--- config.mk ---
export PLATFORM = asap7
export DESIGN_NAME = lsu_mem_align
export DESIGN_NICKNAME = d
export VERILOG_FILES = /design/src/rtl/lsu_mem_align_pkg.sv /design/src/rtl/lsu_lane_steer.sv /design/src/rtl/lsu_mem_align.sv
export SDC_FILE = /design/constraint.sdc
export NUM_CORES = 1
export LEC_CHECK = 0
export BUFFER_PORTS_ARGS = -buffer_cell BUFx2_ASAP7_75t_R
export CORE_ASPECT_RATIO = 0.7
export CORE_UTILIZATION = 53
export CORNER = WC
export CTS_CLUSTER_DIAMETER = 10
export DETAILED_ROUTE_END_ITERATION = 16
export PLACE_DENSITY = 0.87
export SYNTH_ARGS = -nofsm -noshare
export SYNTH_HDL_FRONTEND = slang
export SYNTH_SLANG_ARGS = --single-unit
--- constraint.sdc ---
# times in ps, capacitances in fF
create_clock -name clk -period 410 [get_ports clk]
set_input_delay 20.5 -clock clk [delete_from_list [all_inputs] [get_ports clk]]
set_output_delay 20.5 -clock clk [all_outputs]
set_load 1 [all_outputs]
--- src/rtl/lsu_mem_align_pkg.sv ---
// lsu_mem_align_pkg: load/store funct3 encodings and LSU fault codes shared by the LSU stage.
package lsu_mem_align_pkg;
  localparam logic [2:0] F3_LB  = 3'b000;
  localparam logic [2:0] F3_LH  = 3'b001;
  localparam logic [2:0] F3_LW  = 3'b010;
  localparam logic [2:0] F3_LBU = 3'b100;
  localparam logic [2:0] F3_LHU = 3'b101;
  localparam logic [2:0] F3_SB  = 3'b000;
  localparam logic [2:0] F3_SH  = 3'b001;
  localparam logic [2:0] F3_SW  = 3'b010;
  typedef enum logic [1:0] {FLT_NONE, FLT_MISALIGN, FLT_ILLEGAL, FLT_TIMEOUT} fault_e;
endpackage

--- src/rtl/lsu_lane_steer.sv ---
// lsu_lane_steer: byte-lane steering (be, replicated store data, read shift) and access legality checks.
module lsu_lane_steer
  import lsu_mem_align_pkg::*;
(
  input  logic [1:0]  off,
  input  logic [2:0]  funct3,
  input  logic        is_load,
  input  logic        is_store,
  input  logic [31:0] wdata,
  input  logic [1:0]  roff,
  input  logic [31:0] rdata,
  output logic [3:0]  be,
  output logic [31:0] wdata_lane,
  output logic [31:0] rdata_shift,
  output logic        misalign,
  output logic        illegal
);
  logic [1:0] size;
  assign size = funct3[1:0];
  assign illegal = (is_load & is_store)
                 | (is_load & !(funct3 inside {F3_LB, F3_LH, F3_LW, F3_LBU, F3_LHU}))
                 | (is_store & !(funct3 inside {F3_SB, F3_SH, F3_SW}));
  assign misalign = (size == 2'b01 && off[0]) || (size == 2'b10 && off != 2'b00);
  assign be = size == 2'b00 ? 4'b0001 << off : size == 2'b01 ? 4'b0011 << off : 4'b1111;
  assign wdata_lane = size == 2'b00 ? {4{wdata[7:0]}} : size == 2'b01 ? {2{wdata[15:0]}} : wdata;
  assign rdata_shift = rdata >> {roff, 3'b000};
endmodule

--- src/rtl/lsu_mem_align.sv ---
// lsu_mem_align: load/store access stage with alignment checks and a word-addressed memory port.
// Optional mem_ack timeout (fault 11) is built when LSU_TIMEOUT_EN is defined.
module lsu_mem_align
  import lsu_mem_align_pkg::*;
#(
  parameter int TIMEOUT_CYCLES = 64
) (
  input  logic        clk,
  input  logic        rst,
  input  logic        lsu_valid,
  output logic        lsu_ready,
  input  logic        lsu_is_load,
  input  logic        lsu_is_store,
  input  logic [2:0]  lsu_funct3,
  input  logic [31:0] lsu_addr,
  input  logic [31:0] lsu_wdata,
  output logic        lsu_done,
  output logic [1:0]  lsu_fault,
  output logic        ld_valid,
  output logic [31:0] ld_data,
  output logic [2:0]  ld_funct3,
  output logic        mem_req,
  output logic        mem_we,
  output logic [31:0] mem_addr,
  output logic [3:0]  mem_be,
  output logic [31:0] mem_wdata,
  input  logic [31:0] mem_rdata,
  input  logic        mem_ack
);
  typedef enum logic [1:0] {IDLE, BUSY, DONE} state_e;
  state_e state;
  logic [1:0] off_q;
  logic load_q, accept, misalign, illegal, expire;
  logic [3:0] be;
  logic [31:0] wdata_lane, rdata_shift;
  assign lsu_ready = state == IDLE;
  assign accept = lsu_valid & lsu_ready & (lsu_is_load | lsu_is_store);
  lsu_lane_steer u_steer (
    .off(lsu_addr[1:0]), .funct3(lsu_funct3), .is_load(lsu_is_load), .is_store(lsu_is_store),
    .wdata(lsu_wdata), .roff(off_q), .rdata(mem_rdata), .be(be), .wdata_lane(wdata_lane),
    .rdata_shift(rdata_shift), .misalign(misalign), .illegal(illegal)
  );
`ifdef LSU_TIMEOUT_EN
  localparam int CW = $clog2(TIMEOUT_CYCLES + 1);
  logic [CW-1:0] cnt;
  assign expire = !mem_ack && cnt == CW'(TIMEOUT_CYCLES - 1);
  // Held at zero outside BUSY so every access starts counting from zero.
  always_ff @(posedge clk) cnt <= (rst || state != BUSY) ? '0 : cnt + 1'b1;
`else
  assign expire = 1'b0;
`endif
  always_ff @(posedge clk) begin
    if (rst) begin
      state <= IDLE;
      off_q <= '0;
      load_q <= 1'b0;
      lsu_done <= 1'b0;
      lsu_fault <= FLT_NONE;
      ld_valid <= 1'b0;
      ld_data <= '0;
      ld_funct3 <= '0;
      mem_req <= 1'b0;
      mem_we <= 1'b0;
      mem_addr <= '0;
      mem_be <= '0;
      mem_wdata <= '0;
    end else begin
      case (state)
        IDLE: if (accept) begin
          off_q <= lsu_addr[1:0];
          load_q <= lsu_is_load;
          ld_funct3 <= lsu_funct3;
          mem_we <= lsu_is_store;
          mem_addr <= {lsu_addr[31:2], 2'b00};
          mem_be <= be;
          mem_wdata <= wdata_lane;
          state <= (illegal | misalign) ? DONE : BUSY;
          mem_req <= !(illegal | misalign);
          lsu_done <= illegal | misalign;
          lsu_fault <= illegal ? FLT_ILLEGAL : misalign ? FLT_MISALIGN : FLT_NONE;
        end
        BUSY: if (mem_ack | expire) begin
          state <= DONE;
          mem_req <= 1'b0;
          lsu_done <= 1'b1;
          lsu_fault <= mem_ack ? FLT_NONE : FLT_TIMEOUT;
          ld_valid <= mem_ack & load_q;
          if (mem_ack & load_q) ld_data <= rdata_shift;
        end
        DONE: begin
          state <= IDLE;
          lsu_done <= 1'b0;
          lsu_fault <= FLT_NONE;
          ld_valid <= 1'b0;
        end
        default: state <= IDLE;
      endcase
    end
  end
endmodule
==> reports/qor.yml, run 1 <==
run_status:
  status: "completed"
global_route:
  grt-ovfl-total: 0
  track_usage_pct: 11.5
  grt_max_degree: 58
  grt_pass1_wl_microns: 3300
  grt_pass1_vias: 6773
clock_network:
  cts_sinks: 112
  clock_latency_ps: 97
  h-tree-depth: 3
  clockBufferDepth: 2
  cts_tree: "built"
  cts_root_buffer: "BUFx4"
  cts_buffers: 9
  clkTransAtPathRegs_ps: 48
power:
  power.density_nw_per_um2: 5670
  ir_drop_uv: 2440
  p_leak_nw: 1350
routing:
  route.detailed.drc: 0
  drt_iter0_drc: 257
  drt-wirelength-per-cell_microns: 2.05
  wl_m3_microns: 924
  ant_nets: 0
  vias_per_cell: 6.97
  dr.pass1.iters: 4
  vias: 7234
  drt-total-wl_microns: 2130
  wl_m2_microns: 784
  wl_m4_microns: 292
timing:
  drv_slew: 0
  setup_tns_ps: 0
  post-route-period-util_pct: 94.7
  rsz0062_at_grt: "false"
  slew_headroom_pct: 50.5
  fmaxAchievable_mhz: 2580
  clock_skew_ps: 7.30
  tightest_slew_ps: 158
  hold_viol_final: 0
  setup_viol: 0
  setup_ws_ps: 21.7
  period_needed_ps: 388
setup_path:
  worstPathMaxFanout: 42
  cp-end-kind: "output pin"
  worstSetupPathType: "reg2out"
  reg2reg_to: "ld_data[5]"
  r2r_slack_ps: 26
  cp-start-kind: "register"
  required_ps: 390
  ff2ff_path_depth: 6
  regToRegStartpoint: "state[0]"
  critPathArrivalTime_ps: 368
logic_synthesis:
  async_flop_share_pct: 0
  ys_ff_latch: 112
  syn_area_sq_um: 87.0
  synth_ff_type: "DFFHQNx1"
  ys_seq_area_share_pct: 37.5
  ys_warn_count: 1
  yosys.cell_types.count: 27
  synthCells: 750
  syn_avg_cell_area_sq_um: 0.116
floorplanning:
  core_sq_um: 161
  die_w_microns: 17.3
  initial_core_util_pct: 54.1
  rows: 39
  die_area_sq_um: 220
  ioPinCount: 215
  die_h_microns: 12.7
hold_path:
  hold_end: "mem_wdata[29]"
  worstHoldPathCells: 3
  min_from: "lsu_wdata[29]"
  worstHoldPathType: "in2reg"
placement:
  port_buffers: 212
  post-place-ws_ps: 36.8
  gp_congestion: 0.579
  dp_hpwl_microns: 1490
finish:
  num-nets-final: 1060
  area_growth_pct: 21.3
  final_common_cell: "BUFx2"
  drive_gt1_share_pct: 55.5
  diodes: 0
  final_cell_mix: "329 x BUFx2, 123 x INVx1, 111 x DFFHQNx1"
flow_run:
  drv_cap: 0
flip-flops by register name (all words and copies together), names as in the netlist:
signal / cells
ld_data: 32
ld_funct3: 3
ld_valid: 1
load_q: 1
lsu_done: 1
lsu_fault: 2
mem_addr: 30
mem_be: 4
mem_req: 1
mem_wdata: 32
mem_we: 1
off_q: 2
state: 2
kinds of logic after synthesis:
logic type             share of synthesized area [%]
buffers and inverters                           19.2
AOI/OAI and AO/OA                               33.2
DFF                                             37.5
and+or+nand+nor                                 10.0
other                                         0.0503
timing repair:
| item | CTS | global route |
|---|---|---|
| setup buffers | 2 | 0 |
| setup endpoints to repair | 1 | 1 |
| pin swaps | 0 | 0 |
| hold buffers | 102 | 4 |
| gates resized for setup | 1 | 1 |
| hold endpoints to repair | 76 | 6 |
per-stage QoR:
stage	area, sq um	total power, mW	hold WS, ps	util [%]	instances
after floorplan	87.1	0.415	11.8	-	751
after global placement	95.7	0.441	51.5	59.5	914
after detailed placement	95.7	0.442	51.3	59.5	914
after CTS	105	0.597	1.16	65.4	1034
after global routing	106	0.615	0.101	65.6	1038
final	106	0.598	4.87	65.6	1038
where the power goes:
part | leakage [nW] | internal, mW | switching, mW
combinational | 1010 | 0.0885 | 0.0750
clock | 36.3 | 0.0680 | 0.0827
sequential | 303 | 0.277 | 0.00550
total | 1350 | 0.434 | 0.163
critical path: stages, from the launching register on:
cell and delay [ps]:
DFFHQNx1 100, NAND2x2 23, INVx3 21, BUFx4f 69
BUFx2 53
synth_stat cells, types with 6 or more instances:
library cell | count | area [sq um]
NOR2x1 | 7 | 0.612
BUFx2 | 136 | 9.91
OA21x2 | 15 | 1.53
BUFx6f | 6 | 0.875
INVx1 | 124 | 5.42
AND3x1 | 12 | 1.05
DFFHQNx1 | 112 | 32.7
OA211x2 | 99 | 11.5
AO21x1 | 108 | 9.45
AOI211x1 | 9 | 1.57
OR3x1 | 6 | 0.525
OAI21x1 | 9 | 1.05
AND2x2 | 53 | 4.64
NAND2x1 | 9 | 0.787
AO22x1 | 8 | 1.05
AO221x1 | 16 | 2.33
routing by layer:
metal  track usage [%]  part of all wire (%)  up-vias
M1                   -                     -     2833
M2                26.3                    37     3631
M3                20.7                    43      624
M4                5.37                    14      146
M5                4.17                   6.2        0
M6                   0                     0        0
M7                   0                     0        -
worst max path at each step:
| stage | endpoint | slack [ps] | startpoint | depth (start not counted) |
|---|---|---|---|---|
| 5_1_grt | lsu_ready | 6 | state[0] | 4 |
| 3_5_place_dp | mem_wdata[11] | 37 | state[1] | 5 |
| 3_3_place_gp | mem_wdata[8] | 39 | state[1] | 5 |
| 4_1_cts | lsu_ready | 6 | state[1] | 4 |
| 2_1_floorplan | ld_data[2] | 30 | state[0] | 6 |
| 6_report | lsu_ready | 22 | state[0] | 4 |
final cells by class:
| class | count | area, sq um |
|---|---|---|
| Sequential cell | 112 | 32.7 |
| Tap cell | 78 | 2.27 |
| Clock buffer | 14 | 1.82 |
| Fill cell | 822 | 55.3 |
| Multi-Input combinational cell | 364 | 37.6 |
| Tie cell | 2 | 0.0875 |
| Timing Repair Buffer | 339 | 25.3 |
| Clock inverter | 2 | 0.204 |
| Inverter | 127 | 5.66 |
No activity file was read; power rests on OpenSTA's default activity.
==> inputs of run 2 (changes only) <==
- PLACE_DENSITY: 0.87 -> 0.83
- SKIP_LAST_GASP: not set -> 1
==> run 2 against run 1 <==
Core utilization increased by 0.73 points. Sequential share of layout area decreased by 0.34 points. Worst setup slack got worse by 4.5 ps. Clock skew increased by 2.0 ps. First-iteration DRC count decreased by 27%. Via count increased by 0.62%. Routed wire length decreased by 2.3%. Combinational power about the same. Cell count increased by 0.77%. Power increased by 0.79%. Flip-flop and latch count unchanged. Critical path type unchanged. Critical endpoint unchanged. Largest power group unchanged.
==> reports/qor.yml, run 2 (synthesis gave the netlist of run 1 again) <==
power:
  total_power_mw: 0.603
  p_leak_nw: 1360
  power.density_nw_per_um2: 5650
  ir_drop_uv: 2720
placement:
  port_buffers: 212
  dp_hpwl_microns: 1470
  gp_congestion: 0.561
timing:
  slew_headroom_pct: 36.4
  tightest_slew_ps: 203
  drv_slew: 0
  post-route-period-util_pct: 95.8
  setup_tns_ps: 0
  period_needed_ps: 393
  clock_skew_ps: 9.31
  rsz0062_at_grt: "false"
  fmaxAchievable_mhz: 2550
  setup_viol: 0
  hold_viol_final: 0
floorplanning:
  die_w_microns: 17.3
  core_sq_um: 161
  die_area_sq_um: 220
  die_h_microns: 12.7
  ioPinCount: 215
  rows: 39
  initial_core_util_pct: 54.1
routing:
  vias: 7279
  ant_nets: 0
  drt_iter0_drc: 187
  vias_per_cell: 6.96
  route.detailed.drc: 0
  drt-wirelength-per-cell_microns: 1.99
  drt-total-wl_microns: 2090
  dr.pass1.iters: 4
setup_path:
  critPathArrivalTime_ps: 372
  cp-start-kind: "register"
  cp-end-kind: "output pin"
  reg2reg_to: "ld_data[16]"
  r2r_slack_ps: 19
  ff2ff_path_depth: 6
  worstSetupPathType: "reg2out"
  regToRegStartpoint: "state[0]"
  worstPathMaxFanout: 21
  required_ps: 390
global_route:
  track_usage_pct: 11.3
  grt-ovfl-total: 0
  grt_pass1_vias: 6855
  grt_max_degree: 68
  grt_pass1_wl_microns: 3270
finish:
  n_fill_cell: 789
  final_common_cell: "BUFx2"
  final_cell_mix: "338 x BUFx2, 123 x INVx1, 111 x DFFHQNx1"
  largestRegisters: "ld_data x32, mem_wdata x32, mem_addr x30"
  diodes: 0
  area_growth_pct: 22.7
  drive_gt1_share_pct: 55.9
  final_util_pct: 66.4
  num-nets-final: 1068
hold_path:
  hold_end: "off_q[1]"
  worstHoldPathCells: 3
  worstHoldPathType: "in2reg"
  min_from: "lsu_addr[1]"
run_status:
  status: "completed"
clock_network:
  clkTransAtPathRegs_ps: 53
  cts_buffers: 9
  cts_sinks: 112
  cts_root_buffer: "BUFx4"
  clock_latency_ps: 101
  clockBufferDepth: 2
  cts_tree: "built"
  h-tree-depth: 3
  cts-resized-gates: 0
flow_run:
  drv_cap: 0
-- run 2: through the flow --
step	hold slack, ps	cells	instance area, sq um	setup slack [ps]
5_1_grt	1.02	1046	107	2.12
2_1_floorplan	11.8	751	87.1	29.5
6_report	2.99	1046	107	17.2
3_3_place_gp	49.6	912	95.5	31.7
3_5_place_dp	50.7	912	95.5	29.3
4_1_cts	0.0193	1041	106	17.7
-- run 2: repair_timing --
item | CTS | global route
endpoints found under the setup margin | 1 | 0
setup buffers | 1 | 0
hold buffers | 112 | 5
endpoints found under the hold margin | 79 | 5
-- run 2: report_power, final --
part / internal, mW / switching [mW] / leakage, nW
Combinational: 0.0891 / 0.0744 / 1020
Clock: 0.0626 / 0.0928 / 37.7
Sequential: 0.277 / 0.00541 / 303
-- run 2: critical path, stage by stage (launching register included) --
cell and delay (ps):
DFFHQNx1 101, NAND2x2 33, INVx3 20, BUFx2 65
BUFx2 51
-- run 2: routing by layer --
metal,up-vias,routed length (microns),global-route usage (%),part of all wire (%)
M1,2849,-,-,-
M2,3648,751,26.2,36
M3,642,895,20.3,43
M4,140,324,5.53,16
M5,0,113,3.81,5.4
M6,0,0,0,0
M7,-,0,0,0
-- run 2: cell type report --
type	instances	area [sq um]	area share, %
flip-flops and latches	112	32.7	30.6
repair buffers	347	25.8	24.2
clock buffers	11	1.47	1.38
multi-input cells	364	37.6	35.2
clock inverters	5	1.22	1.15
tie cells	2	0.0875	0.0819
well taps	78	2.27	2.13
inverters	127	5.66	5.30
-- run 2: worst max-delay path by stage --
stage	startpoint	endpoint
finish	state[1]	lsu_ready
global route	state[1]	lsu_ready
CTS	state[1]	lsu_ready
detailed placement	state[1]	ld_data[16]
global placement	state[1]	ld_data[16]
floorplan	state[0]	ld_data[2]
==> inputs of run 3 (changes only) <==
--- a/config.mk
+++ b/config.mk
@@ -8,9 +8,8 @@
 export BUFFER_PORTS_ARGS = -buffer_cell BUFx2_ASAP7_75t_R
 export CORE_ASPECT_RATIO = 0.7
-export CORE_UTILIZATION = 53
+export CORE_UTILIZATION = 34
 export CORNER = WC
 export CTS_CLUSTER_DIAMETER = 10
 export DETAILED_ROUTE_END_ITERATION = 16
-export PLACE_DENSITY = 0.83
 export SKIP_LAST_GASP = 1
 export SYNTH_ARGS = -nofsm -noshare
==> constraint.sdc (replaced) <==
# times in ps, capacitances in fF
create_clock -name clk -period 410 [get_ports clk]
set_input_delay 41 -clock clk [delete_from_list [all_inputs] [get_ports clk]]
set_output_delay 41 -clock clk [all_outputs]
set_load 1 [all_outputs]
==> run 3 against run 2 <==
Die area increased by 48%. Register-to-register slack improved by 3 ps. Sequential share of layout area increased by 0.70 points. Combinational power about the same. Routed wire length increased by 8.2%. Critical path type is now reg2reg. Power increased by 2.3%. Clock skew decreased by 2.2 ps. First-iteration DRC count increased by 14%. Worst hold slack improved by 3.7 ps. Largest power group unchanged. Fmax increased by 1.4%. Cell count decreased by 2.3%. Global-route usage decreased by 3.2 points.
==> reports/qor.yml, run 3 (synthesis gave the netlist of run 1 again) <==
clock_network:
  h-tree-depth: 3
  cts_tree: "built"
  clkTransAtPathRegs_ps: 48
  clock_latency_ps: 100
  clockBufferDepth: 2
  cts_root_buffer: "BUFx4"
  cts_sinks: 112
  cts_buffers: 9
placement:
  gp_congestion: 0.571
  post-place-ws_ps: 18.3
  dp_hpwl_microns: 1650
  port_buffers: 212
timing:
  drv_slew: 0
  setup_tns_ps: 0
  slew_headroom_pct: 61.6
  fmaxAchievable_mhz: 2580
  period_needed_ps: 387
  rsz0062_at_grt: "false"
  setup_ws_ps: 22.8
  setup_viol: 0
  post-route-period-util_pct: 94.5
  hold_viol_final: 0
  tightest_slew_ps: 123
  clock_skew_ps: 7.07
routing:
  drt-wirelength-per-cell_microns: 2.21
  drt-total-wl_microns: 2260
  vias_per_cell: 6.82
  ant_nets: 0
  vias: 6970
  drt_iter0_drc: 213
  route.detailed.drc: 0
  dr.pass1.iters: 4
setup_path:
  ff2ff_path_depth: 6
  crit_end: "ld_data[4]"
  worstPathMaxFanout: 18
  regToRegStartpoint: "state[0]"
  critPathLaunch: "state[0]"
  path_buf_inv: 3
  worstSetupPathDepth: 6
  reg2reg_to: "ld_data[4]"
  cp-end-kind: "register"
  r2r_slack_ps: 23
  worstSetupPathType: "reg2reg"
  cp_cell_sequence: "BUFx2 -> INVx1 -> AND4x2 -> BUFx6f -> OAI21x1 -> OA211x2"
  max_stage_delay_ps: 101
  critical_path.slowest_cell: "DFFHQNx1"
  cp-start-kind: "register"
  required_ps: 507
  critPathArrivalTime_ps: 484
  critical-path-top-delay-family: "buffers and inverters"
finish:
  largestRegisters: "ld_data x32, mem_wdata x32, mem_addr x30"
  final_cell_mix: "288 x BUFx2, 123 x INVx1, 111 x DFFHQNx1"
  area_growth_pct: 19.9
  drive_gt1_share_pct: 53.8
  final_common_cell: "BUFx2"
  diodes: 0
  num-nets-final: 1024
power:
  p_leak_nw: 1340
  power.density_nw_per_um2: 5910
  ir_drop_uv: 2370
  clock_power_share_pct: 27.8
  p_int_mw: 0.452
  power.share.combinational_pct: 26.3
  seq_power_share_pct: 45.9
  p_sw_share_pct: 26.5
  switching_power_mw: 0.164
global_route:
  grt_use_m4_pct: 4.29
  grt_pass1_vias: 6370
  grt_max_degree: 73
  grt_util_m3_pct: 12.8
  grt_pass1_wl_microns: 3300
  track_usage_pct: 8.11
  groute.layer.m2.usage_pct: 20.0
  grt-busiest-layer: "M2"
  grt-ovfl-total: 0
hold_path:
  worstHoldPathType: "in2reg"
floorplanning:
  die_h_microns: 15.4
  core_sq_um: 252
  die_w_microns: 21.1
  ioPinCount: 215
  initial_core_util_pct: 34.5
  die_area_sq_um: 325
  rows: 49
flow_run:
  drv_cap: 0
run_status:
  status: "completed"
run 3: cell types whose count changed in the layout (fill, tap and decap cells not counted), moves of 2 or more:
cell,previous run,this run
BUFx3,2,5
BUFx6f,6,8
BUFx2,338,288
CKINVDCx6p67,2,0
run 3: how the worst min path moves through the flow:
stage / from / endpoint / slack, ps / depth (start not counted)
6_report: rst / state[0] / 7 / 4
5_1_grt: lsu_funct3[0] / ld_funct3[0] / 0.06 / 2
4_1_cts: rst / mem_req / 1 / 4
3_5_place_dp: rst / mem_req / 73 / 2
3_3_place_gp: rst / mem_req / 74 / 2
2_1_floorplan: rst / mem_req / 32 / 1
run 3: through the flow:
stage	hold slack [ps]	util (%)	total power, mW	cells	area (sq um)
6_report	6.73	41.4	0.617	1022	104
5_1_grt	0.0582	41.4	0.637	1022	104
4_1_cts	1.13	41.0	0.618	1011	103
3_5_place_dp	72.7	38.4	0.446	939	96.8
3_3_place_gp	73.9	38.4	0.446	939	96.8
2_1_floorplan	32.3	-	0.415	751	87.1
run 3: layout make-up:
cell class	instances	area, sq um
fillers	1245	148
multi-input cells	364	37.6
flip-flops and latches	112	32.7
repair buffers	303	23.1
inverters	127	5.66
well taps	98	2.86
clock buffers	15	2.30
clock inverters	1	0.102
tie cells	2	0.0875
run 3: worst min-delay path: stages:
cell     delay [ps]
BUFx2            19
BUFx2            28
BUFx2            32
AOI21x1          14
run 3: power by group through the flow:
| stage | sequential [mW] | clock (mW) | combinational (mW) |
|---|---|---|---|
| 2_1_floorplan | 0.293 | 0 | 0.122 |
| 3_3_place_gp | 0.294 | 0 | 0.152 |
| 3_5_place_dp | 0.294 | 0 | 0.151 |
| 4_1_cts | 0.283 | 0.175 | 0.160 |
| 5_1_grt | 0.284 | 0.182 | 0.171 |
| 6_report | 0.283 | 0.172 | 0.162 |
run 3: routing by layer:
layer | up-vias | routed length [microns] | part of all wire [%]
M1 | 2761 | - | -
M2 | 3582 | 983 | 44
M3 | 478 | 878 | 39
M4 | 149 | 260 | 12
M5 | 0 | 132 | 5.9
M6 | 0 | 0 | 0
M7 | - | 0 | 0
run 3: what timing repair did:
action	4_1_cts	5_1_grt
hold buffers	54	9
pin swaps	0	1
endpoints found under the setup margin	1	1
resized for setup	3	2
gates cloned	0	1
setup buffers	2	1
endpoints found under the hold margin	53	9
